`src/rtl/nand_exerciser.sv`:
```
// Clocked stimulus/check wrapper for a NAND path: sweeps a/b through 00,01,10,11,
// samples the returned value on the last hold cycle of each vector and counts mismatches.
module nand_exerciser #(
  parameter int HOLD_CYCLES = 4,
  parameter int PASSES      = 1,
  parameter int ERR_W       = 8
) (
  input  logic             clk,
  input  logic             rst,
  input  logic             start,
  output logic             a_out,
  output logic             b_out,
  input  logic             dut_in,
  output logic             busy,
  output logic             done,
  output logic             pass,
  output logic [ERR_W-1:0] err_count,
  output logic [1:0]       vec_idx
);

  localparam int HOLD_W = (HOLD_CYCLES > 1) ? $clog2(HOLD_CYCLES) : 1;
  localparam int PASS_W = (PASSES > 1) ? $clog2(PASSES) : 1;
  localparam logic [HOLD_W-1:0] HOLD_LAST = HOLD_W'(HOLD_CYCLES - 1);
  localparam logic [PASS_W-1:0] PASS_LAST = PASS_W'(PASSES - 1);

  typedef enum logic [1:0] {
    ST_IDLE  = 2'd0,
    ST_DRIVE = 2'd1,
    ST_DONE  = 2'd2
  } state_t;

  state_t            state_q,    state_d;
  logic [HOLD_W-1:0] hold_cnt_q, hold_cnt_d;
  logic [PASS_W-1:0] pass_cnt_q, pass_cnt_d;
  logic [1:0]        vec_idx_q,  vec_idx_d;
  logic [ERR_W-1:0]  err_q,      err_d;
  logic              busy_q,     busy_d;
  logic              done_q,     done_d;
  logic              pass_q,     pass_d;
  logic [ERR_W-1:0]  err_nxt_s;
  logic              mismatch_s;

  // Counter increment that sticks at all-ones instead of wrapping.
  function automatic logic [ERR_W-1:0] sat_inc(input logic [ERR_W-1:0] v);
    logic [ERR_W-1:0] r;
    if (v == {ERR_W{1'b1}}) begin
      r = v;
    end else begin
      r = v + ERR_W'(1);
    end
    return r;
  endfunction

  assign a_out     = vec_idx_q[1];
  assign b_out     = vec_idx_q[0];
  assign vec_idx   = vec_idx_q;
  assign busy      = busy_q;
  assign done      = done_q;
  assign pass      = pass_q;
  assign err_count = err_q;

  // Expected NAND value comes straight from the registered vector being driven.
  assign mismatch_s = (dut_in != ~(vec_idx_q[1] & vec_idx_q[0]));
  assign err_nxt_s  = mismatch_s ? sat_inc(err_q) : err_q;

  // Next-state and output decode.
  always_comb begin
    state_d    = state_q;
    hold_cnt_d = hold_cnt_q;
    pass_cnt_d = pass_cnt_q;
    vec_idx_d  = vec_idx_q;
    err_d      = err_q;
    busy_d     = busy_q;
    done_d     = done_q;
    pass_d     = pass_q;
    case (state_q)
      ST_IDLE, ST_DONE: begin
        if (start) begin
          state_d    = ST_DRIVE;
          hold_cnt_d = {HOLD_W{1'b0}};
          pass_cnt_d = {PASS_W{1'b0}};
          vec_idx_d  = 2'd0;
          err_d      = {ERR_W{1'b0}};
          busy_d     = 1'b1;
          done_d     = 1'b0;
          pass_d     = 1'b0;
        end else begin
          state_d = state_q;
        end
      end
      ST_DRIVE: begin
        if (hold_cnt_q == HOLD_LAST) begin
          hold_cnt_d = {HOLD_W{1'b0}};
          err_d      = err_nxt_s;
          vec_idx_d  = vec_idx_q + 2'd1;
          if (vec_idx_q == 2'd3) begin
            if (pass_cnt_q == PASS_LAST) begin
              state_d    = ST_DONE;
              pass_cnt_d = {PASS_W{1'b0}};
              vec_idx_d  = 2'd0;
              busy_d     = 1'b0;
              done_d     = 1'b1;
              pass_d     = (err_nxt_s == {ERR_W{1'b0}});
            end else begin
              pass_cnt_d = pass_cnt_q + PASS_W'(1);
            end
          end else begin
            pass_cnt_d = pass_cnt_q;
          end
        end else begin
          hold_cnt_d = hold_cnt_q + HOLD_W'(1);
        end
      end
      default: begin
        state_d    = ST_IDLE;
        hold_cnt_d = {HOLD_W{1'b0}};
        pass_cnt_d = {PASS_W{1'b0}};
        vec_idx_d  = 2'd0;
        err_d      = {ERR_W{1'b0}};
        busy_d     = 1'b0;
        done_d     = 1'b0;
        pass_d     = 1'b0;
      end
    endcase
  end

  // State and output registers; rst aborts any run without a done pulse.
  always_ff @(posedge clk) begin
    if (rst) begin
      state_q    <= ST_IDLE;
      hold_cnt_q <= {HOLD_W{1'b0}};
      pass_cnt_q <= {PASS_W{1'b0}};
      vec_idx_q  <= 2'd0;
      err_q      <= {ERR_W{1'b0}};
      busy_q     <= 1'b0;
      done_q     <= 1'b0;
      pass_q     <= 1'b0;
    end else begin
      state_q    <= state_d;
      hold_cnt_q <= hold_cnt_d;
      pass_cnt_q <= pass_cnt_d;
      vec_idx_q  <= vec_idx_d;
      err_q      <= err_d;
      busy_q     <= busy_d;
      done_q     <= done_d;
      pass_q     <= pass_d;
    end
  end

endmodule

```
`config.mk`:
```
export PLATFORM = ihp-sg13g2
export DESIGN_NAME = nand_exerciser
export DESIGN_NICKNAME = d
export VERILOG_FILES = /design/src/rtl/nand_exerciser.sv
export SDC_FILE = /design/constraint.sdc
export NUM_CORES = 1
export LEC_CHECK = 0
export BUFFER_PORTS_ARGS = -buffer_cell sg13g2_buf_2
export CORE_AREA = 25 25 88 91
export CTS_CLUSTER_SIZE = 4
export DETAILED_ROUTE_END_ITERATION = 6
export DIE_AREA = 0 0 113 116
export PLACE_DENSITY = 0.66
export SYNTH_ARGS = -nofsm -noshare
export SYNTH_HDL_FRONTEND = slang
export SYNTH_SLANG_ARGS = --single-unit
```
`constraint.sdc`:
```
create_clock -name clk -period 2.77 [get_ports clk]
set_clock_uncertainty 0.05 [all_clocks]
set_input_delay 0.277 -clock clk [delete_from_list [all_inputs] [get_ports clk]]
set_output_delay 0.277 -clock clk [all_outputs]
set_load 0.01 [all_outputs]
```
==> flow_metrics.tcl, run 1 <==
set metrics [dict create \
    cts_resized 0 \
    fin_ws_ns 1.39 \
    r2r_slack_ns 1.39 \
    rows 17 \
    root_buffer "buf_2" \
    cts_tree "done" \
    crit_path_max_incr_delay_ns 0.26 \
    wl_metal3_um 1340 \
    crit_path_cell_trace "nand2_2 -> mux2_1 -> buf_1 -> nand3_1 -> a221oi_1 -> a21o_1" \
    crit_path_end_kind "flip-flop" \
    clock_path_buffers 2 \
    p_per_area_nw_per_um2 209 \
    grt_start_max_net_pins 9 \
    totalWireLength_um 3130 \
    maxUsedRoutingLayer "Metal4" \
    yosys_warnings 1 \
    yosysMostFrequentCell "dfrbpq_1" \
    clk_latency_ns 0.18 \
    num_antenna_cells 0 \
    ys_seq_elements 15 \
    grt_pass1_vias 816 \
    register_area_um2 735 \
    gp_congestion 0.476 \
    arrival_ns 1.40 \
    htreeDepth 2 \
    cts_buffers 5 \
    drive_above_1_share 0.184 \
    yosysUniqueCellTypes 30 \
    worstSetupPathType "flip-flop to flip-flop" \
    first_pass_iters 4 \
    dp_hpwl_um 2450 \
    wire_per_inst_um 21.3 \
    period_minus_slack_ns 1.38 \
    crit_fanout 8 \
    pin_count 19 \
    ys_top_cells_by_count "dfrbpq_1 (15), a21oi_1 (13), nor2_1 (10), o21ai_1 (8), inv_1 (7)" \
    post_drt_via_cell_ratio 5.95 \
    rsz0062_at_grt "no" \
    finalSetupViolations 0 \
    dieArea_um2 13100 \
    ctsHoldBuffers 0 \
    setup-tns-final_ns 0 \
    drv_fanout 0 \
    grt_usage 0.0348 \
    grt_pass1_wl_um 4950 \
    multiInputGateArea_um2 807 \
    ir_drop_uv 2070 \
    wl_metal2_um 1720 \
    antenna_found_initial 0 \
    num-fill-cells 258 \
    syn_area_per_cell_um2 14.8 \
    cts_setup_buffers 0 \
    nNetsFinal 152 \
    cap_violations 0 \
    period_share 0.497 \
    mappedNetlistArea_um2 1630 \
    areaGrowthSynthToFinish_pct 18.3 \
    overflow 0 \
    design.core.area_um2 4010 \
    max_freq_mhz 726 \
    cp.required_ns 2.79 \
    hold_violations 0 \
    hold_slack_ns 0.180 \
    outcome "completed" \
    holdCritPathClass "input port to flip-flop" \
    die_w_um 113 \
    clkTransAtPathRegs_ns 0.05 \
    initial_core_util 0.407 \
    yosysTopAreaCellShare 0.450 \
    ant_nets 0 \
    dp_slack_ns 1.41 \
    leakagePower_nw 132 \
    yosysTopAreaCell "dfrbpq_1" \
    clock_sinks 15 \
    syn_inst 110 \
    start_kind "flip-flop" \
    worst_slew_pin_slew_ns 0.177 \
    synth-main-ff-cell "dfrbpq_1" \
    drcViolationCount 0 \
    vias 875 \
    seq_area_frac_synth 0.450 \
    portBuffers 18 \
    cp_slowest_cell "dfrbpq_1" \
    routed-wl-metal4_um 74 \
    tap-cell-count 0 \
    finalMaxSlewViolations 0 \
    drt_iter0_drc 63 \
    synth_area_leaders "dfrbpq_1 (45%), a21oi_1 (7.2%), nor2_1 (4.4%), o21ai_1 (4.4%), nand4_1 (3.3%)" \
    die_h_um 116 \
    slew-limit-headroom 0.929 \
]
metal layers:
layer,global-route usage,vias up
Metal2,0.0911,390
Metal5,0,-
Metal3,0.0521,24
Metal4,0,0
Metal1,-,461
worst max-delay path, delay by kind of cell, from the launching register on:
family / cells / cell delay [ns]
buffers and inverters: 1 / 0.17
flip-flops: 1 / 0.26
multiplexers: 1 / 0.19
AND/OR/NAND/NOR: 2 / 0.28
AO/OA/AOI/OAI: 2 / 0.32
cell usage in the layout, fill, tap and decap left out, drive strengths merged:
master	n
buf	27
dfrbpq	15
tiehi	15
a21oi	13
nor2	10
inv	8
o21ai	8
nand2	7
and2	5
nand4	5
nand3	5
a22oi	5
nand2b	4
or2	4
a21o	3
nand3b	2
a221oi	2
nor2b	2
nor3	1
mux2	1
and4	1
and3	1
xor2	1
nor4	1
or4	1
through the flow:
step / total power, mW / instance area (um^2) / cells / util
finish: 0.403 / 1930 / 147 / 0.482
floorplan: 0.315 / 1730 / 124 / -
global route: 0.418 / 1930 / 147 / 0.482
detailed placement: 0.321 / 1880 / 141 / 0.469
global placement: 0.320 / 1880 / 141 / 0.469
CTS: 0.406 / 1930 / 147 / 0.482
worst paths after layout:
path / start / endpoint / cells past startpoint
worst max-delay path: vec_idx[0] / pass / 6
worst min register to register: hold_cnt_q[1] / hold_cnt_q[1] / 2
worst min-delay path: rst / state_q[0] / 2
worst max register to register: vec_idx[0] / pass / 6
registers in the layout (all words and copies together), names as in the netlist:
name        cells
err_count       8
hold_cnt_q      2
pass            1
state_q         2
vec_idx         2
where the power goes:
group	internal, mW	total (mW)	switching (mW)
Sequential	0.295	0.296	0.00176
Combinational	0.00727	0.0199	0.0126
Clock	0.0368	0.0870	0.0501
Total	0.339	0.403	0.0645
area by class of cell:
type | instances | area share
Tie cell | 15 | 0.0563
Timing Repair Buffer | 22 | 0.0995
Inverter | 7 | 0.0197
Multi-Input combinational cell | 82 | 0.418
Clock buffer | 5 | 0.0235
Sequential cell | 15 | 0.380
Clock inverter | 1 | 0.00282
logic make-up (layout without fill, tap and decap cells):
logic type,Yosys count,in the layout,share of synthesized area
AOI/OAI and AO/OA,31,31,0.191
buffers and inverters,12,35,0.0511
xor gates and xnor gates,1,1,0.00889
and+or+nand+nor,49,49,0.283
muxes,1,1,0.0111
other,1,15,0.00444
DFF,15,15,0.450
No activity file was read; power rests on OpenSTA's default activity.
==> run 2, diff against run 1 <==
==> constraint.sdc (replaced) <==
create_clock -name clk -period 1.3 [get_ports clk]
set_clock_uncertainty 0.05 [all_clocks]
set_input_delay 0.13 -clock clk [delete_from_list [all_inputs] [get_ports clk]]
set_output_delay 0.13 -clock clk [all_outputs]
set_load 0.01 [all_outputs]
==> run 2 against run 1 <==
Against the previous run:
- clock power is 120% higher
- register-to-register slack worse by 1.3 ns
- core utilization is 0.95 points higher
- critical path depth stayed put
- final area is 2.0% higher
- via count is 1.7% lower
- critical path type unchanged
- largest power group unchanged
- highest routed layer unchanged
==> flow_metrics.tcl, run 2 (same netlist as run 1, synthesis figures left out) <==
set metrics [dict create \
    crit_path_max_incr_delay_ns 0.23 \
    crit_path_cell_trace "nand2_2 -> mux2_1 -> buf_2 -> and2_1 -> a221oi_1 -> a21o_1" \
    p_per_area_nw_per_um2 438 \
    leakagePower_nw 132 \
    tap-cell-count 0 \
    num_antenna_cells 0 \
    arrival_ns 1.21 \
    finalSetupViolations 0 \
    finalMaxSlewViolations 0 \
    crit_path_end "pass" \
    clk_latency_ns 0.20 \
    vias 860 \
    crit_family "compound AO/OA/AOI/OAI gates" \
    root_buffer "buf_2" \
    gp_congestion 0.474 \
    grt_pass1_wl_um 5220 \
    rsz0062_at_grt "no" \
    htreeDepth 2 \
    fin_util 0.491 \
    ctsHoldBuffers 0 \
    slew-limit-headroom 0.939 \
    largest_register_ffs 8 \
    clock_path_buffers 2 \
    r2r_start "vec_idx[1]" \
    antenna_found_initial 0 \
    cap_violations 0 \
    clkTransAtPathRegs_ns 0.05 \
    crit_fanout 8 \
    setup-tns-final_ns 0 \
    cts_tree "done" \
    hold_violations 0 \
    cp_slowest_cell "dfrbpq_1" \
    grt_pass1_vias 866 \
    totalWireLength_um 3050 \
    portBuffers 18 \
    grt_usage 0.0366 \
    post_drt_via_cell_ratio 5.66 \
    nNetsFinal 157 \
    fin_ws_ns 0.118 \
    first_pass_iters 4 \
    die_w_um 113 \
    crit_start "vec_idx[1]" \
    die_h_um 116 \
    max_freq_mhz 846 \
    worstSetupPathType "flip-flop to flip-flop" \
    areaGrowthSynthToFinish_pct 20.7 \
    most-common-layout-cells "buf_2 (24), dfrbpq_1 (15), tiehi (15)" \
    dp_slack_ns 0.133 \
    worstReg2RegEnd "pass" \
    cts_setup_buffers 0 \
    drt_iter0_drc 37 \
    crit_buf_inv 1 \
    initial_core_util 0.407 \
    cts_resized 0 \
    r2r_cells 6 \
    wire_per_inst_um 20.1 \
    dieArea_um2 13100 \
    design.core.area_um2 4010 \
    drv_fanout 0 \
    clock_sinks 15 \
    final_common_cell "buf_2" \
    start_kind "flip-flop" \
    holdCritPathClass "input port to flip-flop" \
    cp.required_ns 1.33 \
    period_share 0.909 \
    dp_hpwl_um 2440 \
    drive_above_1_share 0.184 \
    period_minus_slack_ns 1.18 \
    cts_buffers 5 \
    r2r_slack_ns 0.12 \
    overflow 0 \
    crit_path_end_kind "flip-flop" \
    outcome "completed" \
    pin_count 19 \
    ir_drop_uv 3220 \
    drcViolationCount 0 \
    rows 17 \
    worst_slew_pin_slew_ns 0.153 \
    ant_nets 0 \
    grt_start_max_net_pins 9 \
    crit_cells 6 \
]
## run 2: area by class of cell
| type | count | area (um^2) |
|---|---|---|
| inverter | 7 | 38.1 |
| fill | 252 | 2040 |
| tie | 15 | 109 |
| timing repair buffer | 27 | 230 |
| clock buffer | 5 | 45.4 |
| clock inverter | 1 | 5.44 |
| multi-input combinational | 82 | 807 |
| sequential | 15 | 735 |
## run 2: layer usage
metal | up-vias | track usage | wire, um
Metal1 | 472 | - | -
Metal2 | 374 | 0.0967 | 1680
Metal3 | 14 | 0.0538 | 1320
Metal4 | 0 | 0 | 49
Metal5 | - | 0 | 0
## run 2: how the worst min path moves through the flow
| stage | from | endpoint | slack [ns] | cells past startpoint |
|---|---|---|---|---|
| 5_1_grt | start | state_q[0] | 0.08 | 3 |
| 6_report | start | state_q[0] | 0.08 | 3 |
| 2_1_floorplan | start | state_q[0] | 0.19 | 2 |
| 3_5_place_dp | hold_cnt_q[1] | hold_cnt_q[1] | 0.26 | 2 |
| 4_1_cts | start | state_q[0] | 0.08 | 3 |
| 3_3_place_gp | hold_cnt_q[1] | hold_cnt_q[1] | 0.24 | 2 |
## run 2: power by group
| group | internal (mW) | total, mW | switching, mW |
|---|---|---|---|
| logic | 0.0162 | 0.0423 | 0.0261 |
| clock network | 0.0782 | 0.188 | 0.110 |
| registers | 0.628 | 0.632 | 0.00364 |
| total | 0.722 | 0.862 | 0.140 |
## run 2: per-stage QoR
step	hold slack (ns)	cell area [um^2]	instances	power (mW)
3_5_place_dp	0.260	1920	146	0.683
5_1_grt	0.0810	1970	152	0.900
3_3_place_gp	0.239	1920	146	0.683
2_1_floorplan	0.192	1730	124	0.671
4_1_cts	0.0818	1970	152	0.869
6_report	0.0781	1970	152	0.862
## run 2: worst min-delay path, delay by kind of cell
kind,cells,cell delay [ns]
compound gates,1,0.06
simple gates,1,0.04
buf+inv,1,0.07
==> run 3, diff against run 2 <==
--- a/config.mk
+++ b/config.mk
@@ -10,7 +10,7 @@
 export CTS_CLUSTER_SIZE = 4
 export DETAILED_ROUTE_END_ITERATION = 6
 export DIE_AREA = 0 0 113 116
-export PLACE_DENSITY = 0.66
+export PLACE_DENSITY = 0.71
 export SYNTH_ARGS = -nofsm -noshare
 export SYNTH_HDL_FRONTEND = slang
 export SYNTH_SLANG_ARGS = --single-unit
==> run 3 against run 2 <==
Against the previous run:
- setup slack improved by 0.030 ns
- count of clock-buffer cells in the layout unchanged
- non-clock buffer count decreased by 1
- routed wire length increased by 7.2%
- total power decreased by 0.45%
- global-route usage increased by 0.11 points
- sequential share of layout area increased by 0.17 points
- fmax increased by 2.6%
- worst hold slack improved by 0.011 ns
- register-to-register slack improved by 0.03 ns
- core utilization decreased by 0.23 points
- largest power group unchanged
- highest routed layer unchanged
==> flow_metrics.tcl, run 3 (same netlist as run 1, synthesis figures left out) <==
set metrics [dict create \
    final_common_cell "buf_2" \
    areaGrowthSynthToFinish_pct 20.1 \
    rsz0062_at_grt "no" \
    finalInstanceArea_um2 1960 \
    use_metal2 0.0999 \
    finalSetupViolations 0 \
    clkPwrFrac 0.215 \
    grt_pass1_wl_um 5420 \
    num_antenna_cells 0 \
    cts_resized 0 \
    start_kind "flip-flop" \
    crit_path_end "pass" \
    leakagePower_nw 131 \
    arrival_ns 1.18 \
    first_pass_iters 4 \
    clk_latency_ns 0.19 \
    p_per_area_nw_per_um2 438 \
    pin_count 19 \
    clkTransAtPathRegs_ns 0.06 \
    portBuffers 18 \
    drcViolationCount 0 \
    cts_setup_buffers 0 \
    dp_hpwl_um 2590 \
    final_cells 151 \
    finalMaxSlewViolations 0 \
    max_freq_mhz 869 \
    nNetsFinal 156 \
    grt_usage 0.0377 \
    ant_nets 0 \
    p_switching_mw 0.137 \
    r2r_start "vec_idx[1]" \
    crit_start "vec_idx[1]" \
    metal3_usage 0.0552 \
    wl_metal2_um 1810 \
    outcome "completed" \
    die_h_um 116 \
    clock_sinks 15 \
    worst_slew_pin_slew_ns 0.167 \
    wire_per_inst_um 21.7 \
    gp_congestion 0.491 \
    dp_cells 145 \
    crit_fanout 8 \
    r2r_cells 6 \
    htreeDepth 2 \
    placed_area_um2 1910 \
    vias 882 \
    hold_violations 0 \
    routed-wl-metal4_um 76 \
    gr-max-usage-layer "Metal2" \
    grt_use_metal4 0 \
    most-common-layout-cells "buf_2 (23), dfrbpq_1 (15), tiehi (15)" \
    initial_core_util 0.407 \
    dieArea_um2 13100 \
    wl_metal3_um 1390 \
    totalWireLength_um 3270 \
    tap-cell-count 0 \
    design.core.area_um2 4010 \
    root_buffer "buf_2" \
    clock_path_buffers 2 \
    post_drt_via_cell_ratio 5.84 \
    cts_buffers 5 \
    grt_pass1_vias 883 \
    worstSetupPathType "flip-flop to flip-flop" \
    overflow 0 \
    cts_tree "done" \
    grt_start_max_net_pins 9 \
    antenna_found_initial 0 \
    setup-tns-final_ns 0 \
    drt_iter0_drc 57 \
    p_seq_frac 0.736 \
    drv_fanout 0 \
    die_w_um 113 \
    intPower_mw 0.722 \
    crit_path_end_kind "flip-flop" \
    cp.required_ns 1.33 \
    r2r_slack_ns 0.15 \
    worstReg2RegEnd "pass" \
    rows 17 \
    pwr-share-comb 0.050 \
    ctsHoldBuffers 0 \
    ir_drop_uv 3730 \
    cap_violations 0 \
    slew-limit-headroom 0.933 \
    largest_register_ffs 8 \
    holdCritPathClass "input port to flip-flop" \
    period_share 0.885 \
    period_minus_slack_ns 1.15 \
    drive_above_1_share 0.179 \
    sw_frac_of_total 0.159 \
]
[run 3: per-layer routing]
layer | vias up | part of all wire
Metal2 | 390 | 0.55
Metal3 | 25 | 0.42
Metal1 | 467 | -
Metal5 | - | 0
Metal4 | 0 | 0.023
[run 3: cell type report]
type | instances | area [um^2]
sequential | 15 | 735
inverter | 7 | 38.1
tie | 15 | 109
timing repair buffer | 26 | 221
clock buffer | 5 | 45.4
multi-input combinational | 82 | 807
clock inverter | 1 | 5.44
fill | 262 | 2050
[run 3: worst max-delay path, cell delays in order (launching register included)]
cell      delay [ns]
dfrbpq_1        0.23
nand2_2         0.08
mux2_1          0.22
buf_1           0.11
nand2_1         0.07
a221oi_1        0.15
a21o_1          0.13
[run 3: worst min path at each step]
stage	from	end	slack (ns)	depth (start not counted)
after floorplan	start	state_q[0]	0.19	2
after global placement	hold_cnt_q[1]	hold_cnt_q[1]	0.24	2
after detailed placement	hold_cnt_q[1]	hold_cnt_q[1]	0.26	2
after CTS	start	state_q[0]	0.08	3
after global routing	start	state_q[0]	0.08	3
final	start	state_q[0]	0.09	3
[run 3: stage by stage]
stage,total power [mW],hold WS (ns),utilization,worst slack (ns)
after CTS,0.865,0.0815,0.489,0.161
after floorplan,0.671,0.192,-,0.153
after global placement,0.683,0.236,0.476,0.179
after detailed placement,0.683,0.258,0.476,0.176
final,0.858,0.0890,0.489,0.149
after global routing,0.892,0.0803,0.489,0.0566
[run 3: power groups by stage]
stage	sequential, mW	combinational [mW]	clock [mW]
after detailed placement	0.641	0.0420	0
after global placement	0.641	0.0422	0
after CTS	0.631	0.0421	0.191
after floorplan	0.641	0.0302	0
final	0.632	0.0425	0.184
after global routing	0.631	0.0484	0.214
